[src/rtl/div_pkg.sv]
// Shared types and helpers for the iterative restoring divider.
package div_pkg;

  typedef enum logic [2:0] {
    IDLE,
    PREP,
    CALC,
    FIX,
    DONE
  } div_state_e;

  // Number of CALC cycles needed to retire all quotient bits.
  function automatic int calc_cycles(input int width, input int bits_per_cycle);
    return width / bits_per_cycle;
  endfunction

endpackage

[src/rtl/div_step.sv]
// One restoring division step: shift {rem, quo} left, trial-subtract the divisor.
module div_step #(
  parameter int WIDTH = 32
) (
  input  logic [WIDTH-1:0] rem_i,
  input  logic [WIDTH-1:0] quo_i,
  input  logic [WIDTH-1:0] y_i,
  output logic [WIDTH-1:0] rem_o,
  output logic [WIDTH-1:0] quo_o
);

  logic [WIDTH:0] shifted;
  logic [WIDTH:0] diff;
  logic           fits;

  // The shifted window can exceed WIDTH bits, so compare one bit wider;
  // the borrow out of the wide subtract is the "does not fit" flag.
  assign shifted = {rem_i, quo_i[WIDTH-1]};
  assign diff    = shifted - {1'b0, y_i};
  assign fits    = ~diff[WIDTH];

  assign rem_o = fits ? diff[WIDTH-1:0] : shifted[WIDTH-1:0];
  assign quo_o = {quo_i[WIDTH-2:0], fits};

endmodule

[src/rtl/div_iter.sv]
// Iterative signed/unsigned divider retiring BITS_PER_CYCLE quotient bits per cycle.
module div_iter
  import div_pkg::*;
#(
  parameter int WIDTH          = 32,
  parameter int BITS_PER_CYCLE = 1
) (
  input  logic             clk,
  input  logic             rst,
  input  logic             flush,
  input  logic             in_valid,
  output logic             in_ready,
  input  logic [WIDTH-1:0] in_x,
  input  logic [WIDTH-1:0] in_y,
  input  logic             in_signed,
  output logic             out_valid,
  input  logic             out_ready,
  output logic [WIDTH-1:0] out_quo,
  output logic [WIDTH-1:0] out_rem,
  output logic             out_dbz,
  output logic             busy
);

  localparam int NCYC  = calc_cycles(WIDTH, BITS_PER_CYCLE);
  localparam int CNT_W = $clog2(NCYC + 1);

  if (WIDTH < 4 || (WIDTH % 2) != 0 ||
      !(BITS_PER_CYCLE == 1 || BITS_PER_CYCLE == 2 || BITS_PER_CYCLE == 4) ||
      (WIDTH % BITS_PER_CYCLE) != 0) begin : g_param_check
    $fatal(1, "div_iter: illegal WIDTH/BITS_PER_CYCLE combination");
  end

  div_state_e       state_q, state_d;
  logic [CNT_W-1:0] cnt_q, cnt_d;
  logic [WIDTH-1:0] x_q, x_d;
  logic [WIDTH-1:0] y_q, y_d;
  logic [WIDTH-1:0] rem_q, rem_d;
  logic [WIDTH-1:0] quo_q, quo_d;
  logic             signed_q, signed_d;
  logic             xneg_q, xneg_d;
  logic             qneg_q, qneg_d;
  logic             dbz_q, dbz_d;
  logic [WIDTH-1:0] res_quo_q, res_quo_d;
  logic [WIDTH-1:0] res_rem_q, res_rem_d;
  logic             res_dbz_q, res_dbz_d;

  logic             x_neg, y_neg;
  logic [WIDTH-1:0] x_mag, y_mag;
  logic [WIDTH-1:0] rem_chain [BITS_PER_CYCLE+1];
  logic [WIDTH-1:0] quo_chain [BITS_PER_CYCLE+1];

  assign x_neg = signed_q & x_q[WIDTH-1];
  assign y_neg = signed_q & y_q[WIDTH-1];
  assign x_mag = x_neg ? -x_q : x_q;
  assign y_mag = y_neg ? -y_q : y_q;

  // During CALC y_q holds |y|, so the chain divides magnitudes only.
  assign rem_chain[0] = rem_q;
  assign quo_chain[0] = quo_q;
  for (genvar i = 0; i < BITS_PER_CYCLE; i++) begin : g_step
    div_step #(.WIDTH(WIDTH)) u_step (
      .rem_i (rem_chain[i]),
      .quo_i (quo_chain[i]),
      .y_i   (y_q),
      .rem_o (rem_chain[i+1]),
      .quo_o (quo_chain[i+1])
    );
  end

  always_comb begin
    state_d   = state_q;
    cnt_d     = cnt_q;
    x_d       = x_q;
    y_d       = y_q;
    rem_d     = rem_q;
    quo_d     = quo_q;
    signed_d  = signed_q;
    xneg_d    = xneg_q;
    qneg_d    = qneg_q;
    dbz_d     = dbz_q;
    res_quo_d = res_quo_q;
    res_rem_d = res_rem_q;
    res_dbz_d = res_dbz_q;

    case (state_q)
      IDLE: begin
        if (in_valid) begin
          x_d      = in_x;
          y_d      = in_y;
          signed_d = in_signed;
          state_d  = PREP;
        end
      end
      PREP: begin
        xneg_d = x_neg;
        qneg_d = x_neg ^ y_neg;
        y_d    = y_mag;
        if (y_q == '0) begin
          quo_d   = '1;
          rem_d   = x_q;
          dbz_d   = 1'b1;
          state_d = FIX;
        end else if (x_mag < y_mag) begin
          quo_d   = '0;
          rem_d   = x_mag;
          dbz_d   = 1'b0;
          state_d = FIX;
        end else begin
          quo_d   = x_mag;
          rem_d   = '0;
          dbz_d   = 1'b0;
          cnt_d   = CNT_W'(NCYC);
          state_d = CALC;
        end
      end
      CALC: begin
        rem_d = rem_chain[BITS_PER_CYCLE];
        quo_d = quo_chain[BITS_PER_CYCLE];
        cnt_d = cnt_q - 1'b1;
        if (cnt_q == CNT_W'(1)) begin
          state_d = FIX;
        end
      end
      FIX: begin
        // Divide-by-zero results pass through uncorrected.
        res_quo_d = (signed_q && !dbz_q && qneg_q) ? -quo_q : quo_q;
        res_rem_d = (signed_q && !dbz_q && xneg_q) ? -rem_q : rem_q;
        res_dbz_d = dbz_q;
        state_d   = DONE;
      end
      DONE: begin
        if (out_ready) begin
          state_d = IDLE;
        end
      end
      default: state_d = IDLE;
    endcase

    if (flush) begin
      state_d = IDLE;
    end
  end

  always_ff @(posedge clk or posedge rst) begin
    if (rst) begin
      state_q   <= IDLE;
      cnt_q     <= '0;
      x_q       <= '0;
      y_q       <= '0;
      rem_q     <= '0;
      quo_q     <= '0;
      signed_q  <= 1'b0;
      xneg_q    <= 1'b0;
      qneg_q    <= 1'b0;
      dbz_q     <= 1'b0;
      res_quo_q <= '0;
      res_rem_q <= '0;
      res_dbz_q <= 1'b0;
    end else begin
      state_q   <= state_d;
      cnt_q     <= cnt_d;
      x_q       <= x_d;
      y_q       <= y_d;
      rem_q     <= rem_d;
      quo_q     <= quo_d;
      signed_q  <= signed_d;
      xneg_q    <= xneg_d;
      qneg_q    <= qneg_d;
      dbz_q     <= dbz_d;
      res_quo_q <= res_quo_d;
      res_rem_q <= res_rem_d;
      res_dbz_q <= res_dbz_d;
    end
  end

  assign in_ready  = (state_q == IDLE);
  assign out_valid = (state_q == DONE);
  assign busy      = (state_q != IDLE);
  assign out_quo   = res_quo_q;
  assign out_rem   = res_rem_q;
  assign out_dbz   = res_dbz_q;

endmodule
[config.mk]
export PLATFORM = ihp-sg13g2
export DESIGN_NAME = div_iter
export DESIGN_NICKNAME = d
export VERILOG_FILES = /design/src/rtl/div_pkg.sv /design/src/rtl/div_step.sv /design/src/rtl/div_iter.sv
export SDC_FILE = /design/constraint.sdc
export NUM_CORES = 1
export LEC_CHECK = 0
export CAP_MARGIN = 20
export CORE_MARGIN = 20
export CORE_UTILIZATION = 51
export DETAILED_ROUTE_END_ITERATION = 8
export DONT_BUFFER_PORTS = 1
export GPL_TIMING_DRIVEN = 0
export PLACE_DENSITY = 0.67
export SYNTH_ARGS = -nofsm -noshare
export SYNTH_HDL_FRONTEND = slang
export SYNTH_SLANG_ARGS = --single-unit
export TNS_END_PERCENT = 10
[constraint.sdc]
create_clock -name clk -period 9.29 [get_ports clk]
set_input_delay 0.929 -clock clk [delete_from_list [all_inputs] [get_ports clk]]
set_output_delay 0.929 -clock clk [all_outputs]
set_load 0.01 [all_outputs]
# Word level (Yosys, flattened, before mapping)
# Cells that the tools add are included.
[word_totals] inputBits=70 wordCells=72 regBits=206
[classes] bitwise_logic=4 order_cmp=1 muxes=24 n_eq_ne=11 n_addsub=6 n_reduce_logical=13
[op_table] cell="$mux W32" n=10
[op_table] cell="$pmux W32 S2" n=3
[op_table] cell="$neg A32 Y32" n=4
[op_table] cell="$sub A33 B32 Y33" n=1
[op_table] cell="$logic_not A32 Y1" n=1
[op_table] cell="$lt A32 B32 Y1" n=1
[op_table] cell="$pmux W3 S5" n=1
[op_table] cell="$mux W3" n=4
[op_table] cell="$mux W6" n=2
[op_table] cell="$pmux W6 S2" n=1
[op_table] cell="$eq A3 B2 Y1 const B" n=2
[op_table] cell="$eq A6 B1 Y1 const B" n=1
[op_table] cell="$ne A2 B2 Y1 const B" n=3
[op_table] cell="$ne A3 B3 Y1 const B" n=2
[op_table] cell="$reduce_and A3 Y1" n=2
[op_table] cell="$sub A6 B1 Y6 const B" n=1
[op_table] cell="$reduce_and A2 Y1" n=2
[op_table] cell="$reduce_bool A2 Y1" n=2
[op_table] cell="$eq A3 B1 Y1 const B" n=1
[op_table] cell="$eq A3 B3 Y1 const B" n=1
[op_table] cell="$logic_and A1 B1 Y1" n=3
[op_table] cell="$logic_not A3 Y1" n=1
[op_table] cell="$mux W1" n=3
[op_table] cell="$ne A3 B2 Y1 const B" n=1
[op_table] cell="other kinds (5)" n=6

# Logic depth before layout (Yosys ltp)
# Gate-level depths: netlist of the first run.
[logic_depth] depth_word=7 depth_mapped=23

# Hierarchy
# Synthesis of the first run repeated with hierarchy kept, for this count alone.
[unflattened] cells_unflattened=2639 hier_area_um2=33937.9
[by_module_without_submodules] module="div_iter" seq_area_each_um2=10091.7 cells_each=1758 area_per_inst_um2=25189.4 n_inst=1
[by_module_without_submodules] module="div_step" seq_area_each_um2=0.0 cells_each=881 area_per_inst_um2=8748.5 n_inst=1

# Least setup slack after synthesis of the first run
# No wires, ideal clock.
[synth_path] path_kind="reg-to-reg" from="reg rem_q[0]" to="reg res_rem_q[31] (netlist: out_rem[31])" setup_slack_ns=6.688 t_required_ns=9.164 path_buffers=5 arrival_ns=2.475 stages_incl_launch_ff=21 cell_sequence="dfrbpq_1 -> buf_16 -> or3_2 -> buf_8 -> nor4_2 -> nand3_1 -> nor4_2 -> nand3_1 -> nor3_2 -> and2_1 -> buf_2 -> nand3_1 -> buf_4 -> or4_1 -> buf_4 -> or3_1 -> nor4_2 -> nand3_1 -> o21ai_1 -> xor2_1 -> o21ai_1"
[synth_via] elab_chain_cells=2
[synth_rtl] item="start, declared" line="div_iter.sv:37" source="logic [WIDTH-1:0] rem_q, rem_d;"
[synth_rtl] item="start signal, assigned" line="div_iter.sv:164" source="rem_q <= rem_d;"
[synth_rtl] item="$neg A32 Y32" line="div_iter.sv:127" source="res_rem_d = (signed_q && !dbz_q && xneg_q) ? -rem_q : rem_q;"
[synth_rtl] item="$mux W32" line="div_iter.sv:127"
[synth_rtl] item="end signal, assigned" line="div_iter.sv:171" source="res_rem_q <= res_rem_d;"
[synth_rtl] item="end, declared" line="div_iter.sv:44" source="logic [WIDTH-1:0] res_rem_q, res_rem_d;"
# Every way passes these cells.
# A chain may end at the register's enable or synchronous reset.

# Worst setup path after layout of the first run
[layout_path] from="reg signed_q" to="reg quo_q[1]"
[layout_via] elab_chain_cells=6
[layout_rtl] item="start, declared" line="div_iter.sv:39" source="logic signed_q, signed_d;"
[layout_rtl] item="start signal, assigned" line="div_iter.sv:166" source="signed_q <= signed_d;"
[layout_rtl] item="$and A1 B1 Y1, on equally long branches" line="div_iter.sv:52, div_iter.sv:53"
[layout_rtl] item="$mux W32, on equally long branches" line="div_iter.sv:54, div_iter.sv:55"
[layout_rtl] item="$lt A32 B32 Y1" line="div_iter.sv:103" source="end else if (x_mag < y_mag) begin"
[layout_rtl] item="$mux W32 *" line="div_iter.sv:103"
[layout_rtl] item="$mux W32 *" line="div_iter.sv:98" source="if (y_q == '0) begin"
[layout_rtl] item="$pmux W32 S2 *" line="div_iter.sv:85" source="case (state_q)"
[layout_rtl] item="end signal, assigned" line="div_iter.sv:165" source="quo_q <= quo_d;"
[layout_rtl] item="end, declared" line="div_iter.sv:38" source="logic [WIDTH-1:0] quo_q, quo_d;"
# Mark *: on every way between the ends. The rest lies on a longest branch, timed or not.

==> results of run 1 <==
==> cells in the mapped netlist (all sizes together) (11+ instances only) <==
library cell	n
a21o	35
a21oi	135
a221oi	54
a22oi	47
and2	38
and4	11
buf	267
dfrbpq	206
inv	85
mux2	63
nand2	183
nand2b	31
nand3	74
nand4	28
nor2	161
nor2b	27
nor3	59
nor4	27
o21ai	264
or2	11
or3	16
or4	13
xnor2	137
xor2	42
==> sequential cells by signal, indices dropped and copies added (netlist names), 3 cells and up <==
register / cells
out_quo: 32
rem_q: 32
cnt_q: 6
out_rem: 32
quo_q: 32
y_q: 32
x_q: 32
state_q: 3
==> kinds of logic after synthesis <==
family,share of synthesized area
compound gates,0.188
xor+xnor,0.0911
flops,0.354
buf+inv,0.111
simple gates,0.216
mux,0.0401
==> layer usage <==
layer | share of wire | vias to the layer above | GRT usage
Metal5 | 0.014 | - | 0.00300
Metal3 | 0.49 | 923 | 0.244
Metal4 | 0.089 | 91 | 0.0128
Metal2 | 0.41 | 7326 | 0.294
Metal1 | - | 7481 | -
==> worst max-delay path, delay by kind of cell, from the launching register on <==
kind | cells | cell delay, ns
flops | 1 | 0.17
buf+inv | 13 | 2.42
simple gates | 6 | 0.90
compound gates | 6 | 0.84
==> placed cells by master, fill, tap and decap left out, types with 16 or more instances in the layout <==
cell | synthesis | final
a21o_1 | 35 | 35
a21oi_1 | 135 | 135
a221oi_1 | 54 | 54
a22oi_1 | 47 | 47
and2_1 | 38 | 38
buf_1 | 157 | 326
buf_16 | 1 | 29
buf_2 | 56 | 56
buf_4 | 28 | 28
buf_8 | 25 | 30
dfrbpq_1 | 206 | 206
inv_1 | 80 | 80
mux2_1 | 63 | 63
nand2_1 | 183 | 183
nand2b_1 | 29 | 29
nand3_1 | 74 | 74
nand4_1 | 28 | 28
nor2_1 | 158 | 158
nor2b_1 | 27 | 27
nor3_1 | 52 | 52
nor4_1 | 16 | 16
o21ai_1 | 264 | 264
xnor2_1 | 137 | 137
xor2_1 | 42 | 42
==> layout make-up <==
class | instances | area (µm²) | share of cell area
Clock buffer | 33 | 1390 | 0.0446
Buffer | 268 | 2700 | 0.0868
Multi-Input combinational cell | 1467 | 15300 | 0.490
Inverter | 85 | 475 | 0.0153
Clock inverter | 1 | 7.26 | 0.000233
Timing Repair Buffer | 169 | 1230 | 0.0394
Sequential cell | 206 | 10100 | 0.324
==> stage by stage <==
step | area (µm²) | hold slack, ns | util | std cells
CTS | 31100 | 0.319 | 0.572 | 2227
finish | 31200 | 0.315 | 0.572 | 2229
detailed placement | 29700 | 0.311 | 0.546 | 2193
global route | 31200 | 0.336 | 0.572 | 2229
floorplan | 28500 | 0.272 | - | 2026
global placement | 28500 | 0.305 | 0.524 | 2026
==> worst paths after layout <==
kind,startpoint,endpoint,slack [ns],cells past startpoint
setup / recovery,signed_q,quo_q[1],4.82,25
setup reg to reg,signed_q,quo_q[1],4.82,25
max in group asynchronous,rst,out_rem[4],7.21,6
hold reg to reg,out_quo[17],out_quo[17],0.31,2
hold / removal,out_quo[17],out_quo[17],0.31,2
min in group asynchronous,rst,rem_q[10],1.18,3
==> power by group <==
group	switching, mW	total [mW]	internal, mW
registers	0.138	1.89	1.76
clock network	0.279	0.755	0.475
logic	2.15	3.45	1.30
==> metrics.md, run 1 <==
| Metric | Value |
|---|---|
| #FFs+latches synth | 206 |
| Drc violations | 0 |
| Mapped Avg Cell Area | 14.1 µm² |
| Cell taking the most area after synthesis | dfrbpq_1 |
| Crit-path max cell delay | 0.27 ns |
| Register area share after synthesis | 0.354 |
| Synth top area cells | dfrbpq_1, o21ai_1, xnor2_1, nand2_1, a21oi_1 |
| CP max-delay cell | buf_1 |
| PwrDens | 196 nW/µm² |
| Vias in the first global route | 15.3k |
| Final Cycle Share | 0.481 |
| Outcome | complete, no violations |
| Vias | 15.8k |
| I/O pins | 138 |
| Share of layout cells above drive strength 1 | 0.0781 |
| Initial Util | 0.524 |
| Warnings, synthesis | 1 |
| Die width | 277 µm |
| Max Slew Vio Count | 0 |
| Input/output buffers | 0 |
| Die area | 76500 µm² |
| # fillers | 3053 |
| PnR Total Power | 6.10 mW |
| Dpl ws | 4.98 ns |
| DR iter-0 viols | 1370 |
| Final hold violations | 0 |
| TritonCTS buffer count | 31 |
| Min cycle time layout | 4.47 ns |
| Rel. slew slack | 0.803 |
| Number of inserted diodes | 0 |
| Critical path's most frequent cell | buf_1 |
| Total grt overflow | 0 |
| Fmax | 224 MHz |
| Detail Route Antenna Nets | 0 |
| Synth Instances | 2026 |
| CTS sink count | 206 |
| Worst-path clk slew | 0.03 ns |
| Largest net degree at the start of global routing | 11 |
| Metal4 routed WL | 7.28 mm |
| Max-fanout violation count | 0 |
| Post-synth top area share | 0.354 |
| Distinct cells, synth | 38 |
| Worst endpoint required time | 9.48 ns |
| Crit end category | register |
| CTS max path bufs | 3 |
| CP arrival | 4.66 ns |
| Nets | 2298 |
| Tot GR Track Use | 0.137 |
| Cell row count | 61 |
| Peak VDD IR | 5.29 mV |
| Hold_buf cts | 0 |
| DR WL Metal3 | 39.8 mm |
| Worst Clk Skew | 0.0187 ns |
| Tightest Pin Transition | 0.494 ns |
| Root buf cell | buf_8 |
| WL/cell | 36.7 µm |
| Drt pass-1 iters | 5 |
| Routed wire length | 81.8 mm |
| Final setup viols | 0 |
| Wire length of the first global-routing pass | 118 mm |
| Post_cts resized | 0 |
| Core Box Area | 54500 µm² |
| CTS tree | done |
| Vias/cell | 7.10 |
| RSZ-0062 raised after global routing | false |
| Pleak | 1620 nW |
| P&R area growth vs syn | 9.19% |
| Ys flop type | dfrbpq_1 |
| WL Metal2 | 33.6 mm |
| Antenna violations before repair | 0 |
| Syn_nets | 2096 |
| Critical path type | reg -> reg |
| Cell area after synthesis | 28500 µm² |
| Max FO, Critical Path | 8 |
| Final worst setup slack | 4.82 ns |
| Post-Route Setup TNS | 0 ns |
| CTS H-tree depth | 2 |
| Max Cap Viol | 0 |
| Post-DP HPWL | 67.6 mm |
| Hold Crit Class | reg -> reg |
| Tap cell count | 0 |
| Die Y-Extent | 277 µm |
| Worst skew pair latency | 0.32 ns |
| Post-CTS Setup Bufs | 0 |
| Crit start category | register |
| GP Congestion | 0.555 |
No activity file was read; power rests on OpenSTA's default activity.
==> run 2, diff against run 1 <==
--- a/config.mk
+++ b/config.mk
@@ -11,7 +11,7 @@
 export DETAILED_ROUTE_END_ITERATION = 8
 export DONT_BUFFER_PORTS = 1
 export GPL_TIMING_DRIVEN = 0
-export PLACE_DENSITY = 0.67
+export PLACE_DENSITY = 0.7
 export SYNTH_ARGS = -nofsm -noshare
 export SYNTH_HDL_FRONTEND = slang
 export SYNTH_SLANG_ARGS = --single-unit
==> constraint.sdc (replaced) <==
create_clock -name clk -period 3.64 [get_ports clk]
set_input_delay 0.364 -clock clk [delete_from_list [all_inputs] [get_ports clk]]
set_output_delay 0.364 -clock clk [all_outputs]
set_load 0.01 [all_outputs]
==> run 2 against run 1 <==
Against the previous run: clock power rose to 2.5 times the previous value; sequential power rose to 2.6 times the previous value; final area rose by 2.0%; routed wire length rose by 0.42%; combinational power rose to 2.7 times the previous value; worst setup slack got worse by 4.8 ns; via count rose by 1.2%; die area did not move; non-clock buffer count rose by 48; sequential share of layout area fell by 0.63 points; critical path type unchanged; largest cell class unchanged; highest routed layer unchanged.
==> metrics.md, run 2 (synthesis results as in run 1) <==
| Metric | Value |
|---|---|
| Outcome | complete, no violations |
| Max Slew Vio Count | 0 (unchanged) |
| Min cycle time layout | 3.64 ns (-0.829 ns) |
| DR iter-0 viols | 1587 (+16%) |
| Worst hold start | flush |
| Clock power frac | 0.120 (-0.004) |
| Crit-path max cell delay | 0.25 ns (-0.02 ns) |
| Critical path's most frequent cell | buf_1 |
| Die width | 277 µm (unchanged) |
| WL/cell | 36.1 µm (-1.7%) |
| Commonest non-fill, non-tap cells in the layout | buf_1, o21ai_1, dfrbpq_1, nand2_1, nor2_1 |
| Dpl ws | -0.696 ns (-5.68 ns) |
| TritonCTS buffer count | 31 (unchanged) |
| CTS sink count | 206 (unchanged) |
| Int Power | 9.26 mW (+160%) |
| Critical path type | reg -> reg |
| Sw Share | 0.419 (-0.00236) |
| Vias in the first global route | 15.4k (+0.27%) |
| Initial Util | 0.524 (unchanged) |
| Cell row count | 61 (unchanged) |
| WL Metal2 | 33.6 mm (+0.19%) |
| Net Sw Power | 6.67 mW (+160%) |
| Tot GR Track Use | 0.135 (-0.00203) |
| Final Non-Filler Cells | 2277 (+2.2%) |
| Worst Clk Skew | 0.0200 ns (+0.00129 ns) |
| Post-DP HPWL | 66.9 mm (-1.1%) |
| Hold Path Depth | 1 (-1) |
| Final hold violations | 0 (unchanged) |
| CP max-delay cell | nand4_1 |
| Wire length of the first global-routing pass | 117 mm (-0.86%) |
| Hold Crit Class | in -> reg |
| R2r setup slk | 0.004 ns (-4.82 ns) |
| Crit start category | register |
| # fillers | 3038 (-0.49%) |
| Vias | 16.0k (+1.2%) |
| Worst reg2reg startpoint | y_q[31] |
| Routed wire length | 82.1 mm (+0.42%) |
| Drc violations | 0 (unchanged) |
| Total grt overflow | 0 (unchanged) |
| CP arrival | 3.82 ns (-0.84 ns) |
| Antenna violations before repair | 0 (unchanged) |
| Multi-input gate area | 15400 µm² (+0.64%) |
| Peak VDD IR | 27.8 mV (+430%) |
| Rel. slew slack | 0.812 (+0.00957) |
| Max-fanout violation count | 0 (unchanged) |
| Largest net degree at the start of global routing | 11 (unchanged) |
| Max Used Layer | Metal5 |
| Worst endpoint required time | 3.83 ns (-5.65 ns) |
| Worst Hold Path EP | state_q[2] |
| Hold_buf cts | 0 (unchanged) |
| Drt pass-1 iters | 7 (+2) |
| Vias/cell | 7.03 (-0.91%) |
| Tap cell count | 0 (unchanged) |
| Fmax | 275 MHz (+23%) |
| Register area | 10100 µm² (about the same) |
| DR WL Metal3 | 39.4 mm (-0.93%) |
| Number of inserted diodes | 0 (unchanged) |
| Die area | 76500 µm² (unchanged) |
| Final worst setup slack | 0.00360 ns (-4.82 ns) |
| Detail Route Antenna Nets | 0 (unchanged) |
| Crit end category | register |
| Input/output buffers | 0 (unchanged) |
| Metal4 routed WL | 8.32 mm (+14%) |
| Nets | 2346 (+2.1%) |
| CTS tree | done |
| Final setup viols | 0 (unchanged) |
| Flop pwr share | 0.305 (-0.005) |
| CTS H-tree depth | 2 (unchanged) |
| Worst-path clk slew | 0.03 ns (about the same) |
| Tightest Pin Transition | 0.470 ns (-0.0240 ns) |
| Post-Route Setup TNS | 0 ns (unchanged) |
| Max Cap Viol | 0 (unchanged) |
| PnR Total Power | 15.9 mW (+160%) |
| Most common cell after layout, fill and taps aside | buf_1 |
| End of the worst register-to-register path | rem_q[30] |
| Worst skew pair latency | 0.32 ns (about the same) |
| Final Cycle Share | 0.999 (+0.518) |
| GP Congestion | 0.560 (+0.97%) |
| Logic pwr share | 0.575 (+0.009) |
| Cells on worst reg2reg path | 30 (+20%) |
| I/O pins | 138 (unchanged) |
| Max FO, Critical Path | 8 (unchanged) |
| Pleak | 1590 nW (-1.7%) |
| P&R area growth vs syn | 11.4% |
| PwrDens | 502 nW/µm² (+160%) |
| Core Box Area | 54500 µm² (unchanged) |
| Share of layout cells above drive strength 1 | 0.0971 (+0.0190) |
| Placed cell count | 2194 (+0.046%) |
| Die Y-Extent | 277 µm (unchanged) |
| Util after Layout | 0.583 (+0.0114) |
| Root buf cell | buf_8 |
| CTS max path bufs | 3 (unchanged) |
## run 2: cell types whose count changed in the layout (fill, tap and decap cells not counted), moves of 2 or more
| cell | delta |
|---|---|
| nor4_1 | -5 |
| buf_1 | +18 |
| buf_4 | +13 |
| buf_8 | +3 |
| and4_1 | -2 |
| nor4_2 | +5 |
| buf_2 | +14 |
| and4_2 | +2 |
| a21oi_2 | +6 |
| a21oi_1 | -6 |
## run 2: layer usage
layer   vias up  track usage
Metal3      989        0.239
Metal4       85       0.0177
Metal2     7361        0.288
Metal5        -      0.00157
Metal1     7579            -
## run 2: worst max-delay path by stage
stage | startpoint | endpoint | slack, ns | cells past startpoint
6_report | y_q[31] | rem_q[30] | 0.004 | 30
2_1_floorplan | rem_q[0] | out_rem[31] | 1.04 | 20
3_5_place_dp | signed_q | quo_q[1] | -0.70 | 25
5_1_grt | y_q[31] | rem_q[30] | -0.06 | 30
3_3_place_gp | x_q[0] | quo_q[2] | 0.26 | 22
4_1_cts | y_q[5] | quo_q[1] | 0.003 | 27
## run 2: worst max-delay path: cells and delay by family, from the launching register on
kind                   cells  cell delay, ns
buffers and inverters     17            1.89
AND/OR/NAND/NOR            6            0.73
AO/OA/AOI/OAI              6            0.63
flip-flops                 1            0.16
XOR/XNOR                   1            0.10
## run 2: layout make-up
cell class / instances / area share
buffer: 264 / 0.0848
clock buffer: 33 / 0.0437
clock inverter: 1 / 0.000228
inverter: 85 / 0.0150
multi-input combinational: 1467 / 0.483
sequential: 206 / 0.318
timing repair buffer: 221 / 0.0552
## run 2: stage by stage
stage / hold slack (ns) / area [µm²]
floorplan: 0.272 / 28500
global placement: 0.304 / 28500
detailed placement: 0.317 / 29800
CTS: 0.0832 / 31300
global route: 0.0648 / 31800
finish: 0.105 / 31800
## run 2: power groups by stage
| stage | Sequential [mW] | Combinational [mW] | Clock [mW] |
|---|---|---|---|
| after floorplan | 4.77 | 5.96 | 0 |
| after global placement | 4.89 | 7.95 | 0 |
| after detailed placement | 4.89 | 8.47 | 0 |
| after CTS | 4.87 | 8.62 | 1.92 |
| after global routing | 4.94 | 9.77 | 1.99 |
| final | 4.86 | 9.17 | 1.91 |
## run 2: what timing repair did
action	CTS	global route
pin swaps	11	21
setup buffers	14	39
setup endpoints to repair	54	33
hold endpoints to repair	0	0
resized for setup	29	34
==> run 3, diff against run 2 <==
--- a/config.mk
+++ b/config.mk
@@ -11,7 +11,9 @@
 export DETAILED_ROUTE_END_ITERATION = 8
 export DONT_BUFFER_PORTS = 1
 export GPL_TIMING_DRIVEN = 0
+export MAX_ROUTING_LAYER = Metal4
 export PLACE_DENSITY = 0.7
+export SKIP_CTS_REPAIR_TIMING = 1
 export SYNTH_ARGS = -nofsm -noshare
 export SYNTH_HDL_FRONTEND = slang
 export SYNTH_SLANG_ARGS = --single-unit
==> run 3 against run 2 <==
Against the previous run: final area down 0.21%; sequential power is essentially flat; critical endpoint unchanged; first-iteration DRC count decreased by 2.8%.
==> metrics.md, run 3 (synthesis results as in run 1) <==
| Metric | Value |
|---|---|
| Antenna violations before repair | 0 (unchanged) |
| PnR Total Power | 15.9 mW (about the same) |
| Cell row count | 61 (unchanged) |
| Final Cycle Share | 0.979 (-0.0200) |
| Final hold violations | 0 (unchanged) |
| Tap cell count | 0 (unchanged) |
| CTS max path bufs | 3 (unchanged) |
| Crit-path max cell delay | 0.20 ns (-0.05 ns) |
| Worst skew pair latency | 0.32 ns (about the same) |
| WL/cell | 36.2 µm (+0.20%) |
| TritonCTS buffer count | 31 (unchanged) |
| Root buf cell | buf_8 |
| Share of layout cells above drive strength 1 | 0.0955 (-0.00159) |
| Max-fanout violation count | 0 (unchanged) |
| CTS sink count | 206 (unchanged) |
| Peak VDD IR | 31.5 mV (+13%) |
| Worst Hold Path EP | state_q[2] |
| Die area | 76500 µm² (unchanged) |
| Hold Crit Class | in -> reg |
| R2r setup slk | 0.08 ns (+0.07 ns) |
| GP Congestion | 0.700 (+25%) |
| Outcome | complete, no violations |
| WL Metal2 | 34.1 mm (+1.3%) |
| Post-DP HPWL | 66.9 mm (unchanged) |
| Largest net degree at the start of global routing | 11 (unchanged) |
| Vias/cell | 7.09 (+0.75%) |
| Drt pass-1 iters | 5 (-2) |
| CTS tree | done |
| Worst-path clk slew | 0.03 ns (about the same) |
| DR WL Metal3 | 40.4 mm (+2.4%) |
| Final hold slack | 0.101 ns (-0.00380 ns) |
| Hold Path Depth | 1 (unchanged) |
| Pleak | 1590 nW (+0.12%) |
| Nets | 2342 (-0.17%) |
| Worst hold start | flush |
| I/O pins | 138 (unchanged) |
| Initial Util | 0.524 (unchanged) |
| Vias | 16.1k (+0.57%) |
| Worst Clk Skew | 0.0186 ns (-0.00137 ns) |
| Total grt overflow | 0 (unchanged) |
| PwrDens | 503 nW/µm² (+0.27%) |
| CP max-delay cell | nand4_1 |
| Die width | 277 µm (unchanged) |
| Fmax | 281 MHz (+2.0%) |
| Input/output buffers | 0 (unchanged) |
| Commonest non-fill, non-tap cells in the layout | buf_1, o21ai_1, dfrbpq_1, nand2_1, nor2_1 |
| Final setup viols | 0 (unchanged) |
| CTS H-tree depth | 2 (unchanged) |
| Worst endpoint required time | 3.83 ns (about the same) |
| DR iter-0 viols | 1542 (-2.8%) |
| Metal4 routed WL | 7.74 mm (-7.0%) |
| Tot GR Track Use | 0.187 (+0.0515) |
| Wire length of the first global-routing pass | 118 mm (+0.34%) |
| Cells on worst reg2reg path | 30 (unchanged) |
| Critical path type | reg -> reg |
| Rel. slew slack | 0.797 (-0.0154) |
| Max FO, Critical Path | 8 (unchanged) |
| Min cycle time layout | 3.56 ns (-0.0727 ns) |
| Max Slew Vio Count | 0 (unchanged) |
| Routed wire length | 82.2 mm (about the same) |
| Tightest Pin Transition | 0.509 ns (+0.0386 ns) |
| End of the worst register-to-register path | rem_q[30] |
| Number of inserted diodes | 0 (unchanged) |
| Die Y-Extent | 277 µm (unchanged) |
| CP arrival | 3.75 ns (-0.07 ns) |
| Crit start category | register |
| P&R area growth vs syn | 11.1% |
| Most common cell after layout, fill and taps aside | buf_1 |
| Critical path's most frequent cell | buf_1 |
| Detail Route Antenna Nets | 0 (unchanged) |
| Max Cap Viol | 0 (unchanged) |
| Crit end category | register |
| Core Box Area | 54500 µm² (unchanged) |
| Worst reg2reg startpoint | y_q[31] |
| Drc violations | 0 (unchanged) |
| # fillers | 3047 (+0.30%) |
| Vias in the first global route | 15.5k (+0.72%) |
| Critical Path Start | y_q[31] |
## run 3: cell count changes in the layout (fill, tap and decap cells not counted)
cell,delta
a21oi_1,+1
a21oi_2,-1
buf_1,-3
buf_2,-1
buf_4,+1
buf_8,-1
nor4_1,+2
nor4_2,-2
## run 3: power by group
group	total (mW)	internal, mW	switching [mW]
clock	1.91	1.21	0.698
combinational	9.18	3.55	5.62
sequential	4.86	4.48	0.374
total	15.9	9.25	6.69
## run 3: layout make-up
type | count | area (µm²) | area share
clock buffers | 33 | 1390 | 0.0438
inverters | 85 | 477 | 0.0151
repair buffers | 217 | 1710 | 0.0538
multi-input cells | 1467 | 15300 | 0.484
clock inverters | 1 | 7.26 | 0.000229
plain buffers | 264 | 2700 | 0.0852
flip-flops and latches | 206 | 10100 | 0.318
## run 3: worst max path at each step
stage,to,slack [ns],cells after the start
after global routing,rem_q[30],-0.03,27
after floorplan,out_rem[31],1.04,20
final,rem_q[30],0.08,30
after CTS,quo_q[1],-0.73,25
after detailed placement,quo_q[1],-0.70,25
after global placement,quo_q[2],0.26,22
## run 3: critical path: cells and delay by family (launching register included)
kind | cells | cell delay, ns
simple gates | 6 | 0.65
compound gates | 6 | 0.60
xor+xnor | 1 | 0.08
flops | 1 | 0.16
buf+inv | 17 | 1.93
## run 3: per-stage QoR
step,TNS [ns],setup slack [ns],cell area (µm²),cells,utilization
finish,0,0.0763,31700,2273,0.582
global route,-0.0415,-0.0334,31700,2273,0.582
CTS,-17.62,-0.732,31100,2228,0.572
detailed placement,-16.22,-0.696,29800,2194,0.546
global placement,0,0.261,28500,2026,0.524
floorplan,0,1.04,28500,2026,-
## run 3: metal layers
layer	GRT usage	share of wire
Metal2	0.293	0.41
Metal3	0.241	0.49
Metal4	0.0112	0.094
Metal5	-	0
